==> config.mk <==
export PLATFORM = ihp-sg13g2
export DESIGN_NAME = unsigned_product_accumulator
export DESIGN_NICKNAME = d
export VERILOG_FILES = /design/src/rtl/unsigned_product_accumulator.sv
export SDC_FILE = /design/constraint.sdc
export NUM_CORES = 1
export LEC_CHECK = 0
export ABC_AREA = 1
export BUFFER_PORTS_ARGS = -buffer_cell sg13g2_buf_2
export CAP_MARGIN = 10
export CORE_ASPECT_RATIO = 1.4
export CORE_MARGIN = 22
export CORE_UTILIZATION = 55
export CTS_CLUSTER_SIZE = 4
export DETAILED_ROUTE_END_ITERATION = 7
export PLACE_DENSITY_LB_ADDON = 0.3
export SYNTH_ARGS = -nofsm -noshare
export SYNTH_HDL_FRONTEND = slang
export SYNTH_SLANG_ARGS = --single-unit
==> constraint.sdc <==
create_clock -name Clock_In -period 2.3 [get_ports Clock_In]
set_input_delay 0.46 -clock Clock_In [delete_from_list [all_inputs] [get_ports Clock_In]]
set_output_delay 0.46 -clock Clock_In [all_outputs]
set_load 0.01 [all_outputs]
==> src/rtl/unsigned_product_accumulator.sv <==
// Unsigned product accumulator: sums a programmed number of multiplier products
// into a wide accumulator and hands the total out over a valid/ready handshake.
// ACC_WIDTH must be at least PRODUCT_WIDTH.
module unsigned_product_accumulator #(
    parameter int unsigned PRODUCT_WIDTH = 16,
    parameter int unsigned ACC_WIDTH     = 24,
    parameter int unsigned COUNT_WIDTH   = 4
) (
    input  logic                     Clock_In,
    input  logic                     Reset_N_In,
    input  logic                     Start_In,
    input  logic [COUNT_WIDTH-1:0]   Length_In,
    output logic                     Enable_Out,
    input  logic [PRODUCT_WIDTH-1:0] Product_In,
    input  logic                     Product_Valid_In,
    output logic                     Product_Ready_Out,
    output logic [ACC_WIDTH-1:0]     Result_Out,
    output logic                     Result_Valid_Out,
    input  logic                     Result_Ready_In,
    output logic                     Overflow_Out,
    output logic                     Busy_Out
);

    typedef enum logic [1:0] {StIdle, StAccum, StDone} state_e;

    state_e                   state_q, state_d;
    logic [ACC_WIDTH-1:0]     acc_q, acc_d;
    logic [COUNT_WIDTH-1:0]   remaining_q, remaining_d;
    logic                     overflow_q, overflow_d;

    logic                     accept;
    logic [PRODUCT_WIDTH-1:0] product_gated;
    logic [ACC_WIDTH:0]       sum;

    // Gate the product bus so a floating multiplier output never reaches the adder.
    assign product_gated = Enable_Out ? Product_In : '0;
    assign accept        = (state_q == StAccum) && Product_Valid_In;
    // One extra bit catches the carry-out used for overflow detection.
    assign sum           = {1'b0, acc_q} + (ACC_WIDTH + 1)'(product_gated);

    // Outputs are decoded purely from the current state and the registered sum.
    always_comb begin
        Enable_Out        = (state_q == StAccum);
        Product_Ready_Out = (state_q == StAccum);
        Result_Valid_Out  = (state_q == StDone);
        Busy_Out          = (state_q == StAccum) || (state_q == StDone);
        Result_Out        = acc_q;
        Overflow_Out      = overflow_q;
    end

    // Next-state logic for the FSM, accumulator, term counter and sticky overflow.
    always_comb begin
        state_d     = state_q;
        acc_d       = acc_q;
        remaining_d = remaining_q;
        overflow_d  = overflow_q;
        unique case (state_q)
            StIdle: begin
                if (Start_In) begin
                    remaining_d = Length_In;
                    acc_d       = '0;
                    overflow_d  = 1'b0;
                    state_d     = (Length_In == '0) ? StDone : StAccum;
                end
            end
            StAccum: begin
                if (accept) begin
                    acc_d       = sum[ACC_WIDTH-1:0];
                    overflow_d  = overflow_q | sum[ACC_WIDTH];
                    remaining_d = remaining_q - COUNT_WIDTH'(1);
                    if (remaining_q == COUNT_WIDTH'(1)) begin
                        state_d = StDone;
                    end
                end
            end
            StDone: begin
                // Start is deliberately ignored here, even alongside the handshake.
                if (Result_Ready_In) begin
                    state_d = StIdle;
                end
            end
            default: state_d = StIdle;
        endcase
    end

    // State registers with synchronous active-low reset; reset discards any partial sum.
    always_ff @(posedge Clock_In) begin
        if (!Reset_N_In) begin
            state_q     <= StIdle;
            acc_q       <= '0;
            remaining_q <= '0;
            overflow_q  <= 1'b0;
        end else begin
            state_q     <= state_d;
            acc_q       <= acc_d;
            remaining_q <= remaining_d;
            overflow_q  <= overflow_d;
        end
    end

endmodule

# After elaboration in Yosys (flattened, before gate mapping)
# Cells that the tools add are included.
totals:
  register_bits: 31
  in_bits: 25
classes:
  n_reduce_logical: 7
  n_mux: 16
  bitwise_logic: 1
  n_eq_ne: 7
  addsub: 2
ops:
  columns: ["operator", "count"]
  rows:
  - ["$mux 24", 2]
  - ["$pmux 24 s2", 1]
  - ["$add 24x16->25", 1]
  - ["$mux 16", 1]
  - ["$mux 2", 5]
  - ["$mux 4", 2]
  - ["$pmux 4 s2", 1]
  - ["$ne 2x1->1 const B", 3]
  - ["$pmux 2 s3", 1]
  - ["$eq 4x1->1 const B", 1]
  - ["$logic_not 4->1", 1]
  - ["$reduce_and 4->1", 1]
  - ["$sub 4x1->4 const B", 1]
  - ["$reduce_and 3->1", 1]
  - ["$eq 2x1->1 const B", 1]
  - ["$eq 2x2->1 const B", 1]
  - ["$logic_not 2->1", 1]
  - ["$mux 1", 2]
  - ["$ne 2x2->1 const B", 1]
  - ["$pmux 1 s2", 1]
  - ["$reduce_bool 2->1", 1]
  - ["$logic_and 1x1->1", 1]
  - ["$logic_or 1x1->1", 1]
  - ["$or 1x1->1", 1]

# Depth between registers and ports, before layout
depth:
  ltp_word: 6
  ltp_mapped: 24
  depth_no_buf: 24

# Worst setup path after synthesis
# OpenSTA, ideal clock, no wires.
synth_path:
  path_type: "in2reg"
  startpoint: "in Product_In[1]"
  endpoint: "reg acc_q[18], in the netlist Result_Out[18]"
  t_arrival_ns: 1.925
  path_stages: 22
  setup_ns: 0.127
  path_buffers: 0
  path_slack_ns: 0.249
  required_time_ns: 2.173
  path_cell_list: "nand3_1 nor2_1 a21oi_2 o21ai_1 nand2_1 nand2_2 nand2_2 nand3_1 nand3_1 nand2_2 nand2_2 nand2_2 nand2_2 nand2_2 nand3_1 a21oi_2 inv_2 nor2_2 nand2_2 inv_2 nor2_2 nor3_2"
synth_between:
  elab_chain_len: 4
synth_rtl:
  columns: ["element", "line_no", "text"]
  rows:
  - ["from (decl)", "14", "input logic [PRODUCT_WIDTH-1:0] Product_In,"]
  - ["$mux 16", "36", "assign product_gated = Enable_Out ? Product_In : '0;"]
  - ["$add 24x16->25", "39", "assign sum = {1'b0, acc_q} + (ACC_WIDTH + 1)'(product_gated);"]
  - ["$mux 24", "67", "if (accept) begin"]
  - ["$pmux 24 s2", "57", "unique case (state_q)"]
  - ["to (signal assigned)", "90", "acc_q <= '0;"]
  - ["to (signal assigned)", "95", "acc_q <= acc_d;"]
  - ["to (decl)", "27", "logic [ACC_WIDTH-1:0] acc_q, acc_d;"]
# Every way passes these cells. The select of a mux whose other input is x is not followed.
# A chain may end at the register's enable or synchronous reset.

# Worst setup path after layout
layout_path:
  startpoint: "reg state_q[1]"
  endpoint: "reg acc_q[18], in the netlist Result_Out[18]"
layout_between:
  elab_chain_len: 5
  word_cells_on_any_way: 11
  cone_classes: "add/sub: 1; eq/ne: 3; mux: 3; reduce/logical: 4"
layout_rtl:
  columns: ["element", "line_no", "text"]
  rows:
  - ["from (decl)", "26", "state_e state_q, state_d;"]
  - ["from (signal assigned)", "89", "state_q <= StIdle;"]
  - ["from (signal assigned)", "94", "state_q <= state_d;"]
  - ["$eq 2x1->1", "37, 43, 57", null]
  - ["$mux 16", "36", null]
  - ["$add 24x16->25", "39", null]
  - ["$mux 24", "67", null]
  - ["$pmux 24 s2", "57", null]
# Parallel ways exist; a longest one is shown, timed or not. The select of a mux whose other input is x is not followed.

==> flow_metrics.env <==
export IMPL_gr_usage_metal3=0.09825
export IMPL_final_cell_mix="buf_2, a21oi_1, nand2_1"
export IMPL_timing_rr_end="Result_Out[18]"
export IMPL_grt_pass1_wl_mm=13.19
export IMPL_yosysSeqAreaShare=0.3760
export IMPL_antenna_found_initial=0
export IMPL_drtIter0Drc=108
export IMPL_place_area_mm2=0.004766
export IMPL_ir_drop_uv=2896
export IMPL_cp_end_kind="register"
export IMPL_power_leakage_nw=152.7
export IMPL_rows=26
export IMPL_critical_path_top_delay_family="simple AND/OR/NAND/NOR gates"
export IMPL_nWellTaps=0
export IMPL_grt_max_degree=9
export IMPL_rr_startpoint="state_q[1]"
export IMPL_path_buf_inv=4
export IMPL_hp_class="reg2reg"
export IMPL_post_dp_hpwl_mm=6.663
export IMPL_clk_latency_ns=0.22
export IMPL_fin_area_mm2=0.004928
export IMPL_final_common_cell="buf_2"
export IMPL_cts_root_buf="buf_4"
export IMPL_drtPass1Iterations=4
export IMPL_cts_clk_slew_worst_paths_ns=0.04
export IMPL_layout_drive_gt1_share=0.2079
export IMPL_critical_path_arrival_ns=2.18
export IMPL_final_min_clock_period_ns=2.088
export IMPL_p_per_area_mw_per_mm2=341.1
export IMPL_clkSinkCount=31
export IMPL_critPathLaunch="state_q[1]"
export IMPL_postSynthAreaPerCell_um2=12.28
export IMPL_ys_flop_type="dfrbpq_1"
export IMPL_cts_inserted_buffers=9
export IMPL_grt_busiest_layer="Metal2"
export IMPL_initial_core_util=0.5708
export IMPL_ctsHoldBuffers=0
export IMPL_reg2reg_depth=24
export IMPL_tns_ns=0
export IMPL_cp_endpoint="Result_Out[18]"
export IMPL_drv_fanout=0
export IMPL_area_growth_pct=22.01
export IMPL_design_die_area_mm2=0.01693
export IMPL_r2r_slack_ns=0.21
export IMPL_slew_headroom=0.8694
export IMPL_skew_ns=0.002994
export IMPL_grt_metal4_usage=0.001677
export IMPL_slew_viol_final=0
export IMPL_yosys_warnings=1
export IMPL_vias_per_cell=5.407
export IMPL_drc=0
export IMPL_fin_cells=428
export IMPL_place_inst=416
export IMPL_port_buffers=53
export IMPL_finalCritPeriodShare=0.9078
export IMPL_rsz0062_at_grt="no"
export IMPL_boundaryPins=54
export IMPL_first_global_vias=2236
export IMPL_outcome="complete, no violations"
export IMPL_critPathMaxStageDelay_ns=0.21
export IMPL_cp_max_fo=7
export IMPL_chipHeight_um=145.4
export IMPL_cp_depth=24
export IMPL_worstPathCellList="inv_8 > nand2_2 > inv_4 > nand2_2 > xor2_1 > o21ai_1 > nand2_1 > nand2_2 > nand2_2 > nand3_1 > nand3_1 > nand2_2 > nand2_2 > nand2_2 > nand2_2 > nand2_2 > nand3_1 > a21oi_2 > inv_2 > nor2_2 > nand2_2 > inv_2 > nor2_2 > nor3_2"
export IMPL_fmax_ghz=0.4789
export IMPL_cts_max_level=3
export IMPL_synth_cell_type_count=28
export IMPL_fp_coreArea_mm2=0.007076
export IMPL_nets=454
export IMPL_grt_overflow_total=0
export IMPL_vias=2314
export IMPL_avgRoutedWirePerCell_um=19.33
export IMPL_grt_usage=0.07005
export IMPL_tritoncts="done"
export IMPL_place_congestion=0.5191
export IMPL_syn_area_mm2=0.004039
export IMPL_ant_nets=0
export IMPL_crit_slowest_cell="dfrbpq_2"
export IMPL_wl_mm=8.273
export IMPL_startpoint_type="register"
export IMPL_cts_buffer_depth=2
export IMPL_grt_use_metal2=0.1928
export IMPL_worstMarginPinSlew_ns=0.3275
export IMPL_drv_cap=0
export IMPL_synth_cells=329
export IMPL_die_w_um=116.4
export IMPL_final_hold_viol_count=0
export IMPL_synth_seq_cells=31
export IMPL_antenna_cells=0
export IMPL_crit_required_ns=2.39
export IMPL_critical_path_class="reg2reg"
export IMPL_finalSetupViolCount=0
export IMPL_cp_common_cell="nand2_2"
report_power, final:
part	internal, mW	switching [mW]
clock	0.144	0.128
sequential	0.806	0.0353
combinational	0.191	0.376
total	1.14	0.539
cell families (layout without fill, tap and decap cells):
family | Yosys count | count (layout) | share of synthesized area
flops | 31 | 31 | 0.3760
simple gates | 152 | 152 | 0.3288
other cells | 1 | 31 | 0.001797
compound gates | 83 | 83 | 0.1914
xor+xnor | 4 | 4 | 0.01438
buf+inv | 58 | 127 | 0.08760
worst min-delay path, delay by kind of cell (launching register included):
kind                   cells  cell delay, ns
AOI/OAI and AO/OA          1            0.05
buffers and inverters      1            0.03
DFF                        1            0.18
repair_timing:
action	in CTS	in global routing
setup buffers	0	2
setup endpoints to repair	0	10
gates resized for setup	0	4
cell type report:
type | count | area (um^2)
multi-input combinational | 239 | 2159
clock inverter | 1 | 5.443
sequential | 31 | 1522
fill | 385 | 2148
tie | 31 | 225.0
inverter | 49 | 288.5
clock buffer | 9 | 130.6
timing repair buffer | 68 | 596.9
flip-flops by register name (all words and copies together), names as in the netlist:
signal and cells:
remaining_q 4, Overflow_Out 1, Result_Out 24, state_q 2
cell usage after synthesis, types with 2 or more instances:
master	number	share of area
a21o_1	2	0.0063
xor2_1	2	0.0072
and3_2	2	0.0063
nand2_2	11	0.030
inv_2	2	0.0036
o21ai_1	26	0.058
nor2_1	23	0.041
nor3_1	14	0.031
nand2_1	48	0.086
buf_1	9	0.016
nor2b_1	7	0.016
a21oi_1	52	0.12
inv_1	45	0.061
xnor2_1	2	0.0072
nand4_1	5	0.013
a21oi_2	2	0.0072
nor3_2	3	0.012
nand2b_1	7	0.016
dfrbpq_1	31	0.38
nand3_1	24	0.054
nor2_2	2	0.0054
nand3b_1	4	0.013
per-stage QoR:
stage | util | total power, mW | setup slack (ns) | hold WS [ns]
global placement | 0.6736 | 1.383 | 0.07882 | 0.3000
floorplan | - | 1.221 | 0.2485 | 0.2957
detailed placement | 0.6736 | 1.398 | 0.01758 | 0.3017
CTS | 0.6928 | 1.678 | 0.1080 | 0.3126
finish | 0.6964 | 1.681 | 0.2120 | 0.3088
global route | 0.6964 | 1.797 | 0.001889 | 0.3291
per-layer routing:
| metal | part of all wire | up-vias | wire length (um) |
|---|---|---|---|
| Metal5 | 0.0035 | - | 29 |
| Metal2 | 0.57 | 976 | 4722 |
| Metal3 | 0.39 | 61 | 3224 |
| Metal4 | 0.036 | 5 | 297 |
| Metal1 | - | 1272 | - |
how the worst min path moves through the flow:
stage	startpoint	endpoint	depth (start not counted)
global route	Overflow_Out	Overflow_Out	2
detailed placement	Overflow_Out	Overflow_Out	2
floorplan	remaining_q[3]	remaining_q[3]	2
CTS	Overflow_Out	Overflow_Out	2
finish	Overflow_Out	Overflow_Out	2
global placement	Overflow_Out	Overflow_Out	2
(Power assumes the default switching activity.)
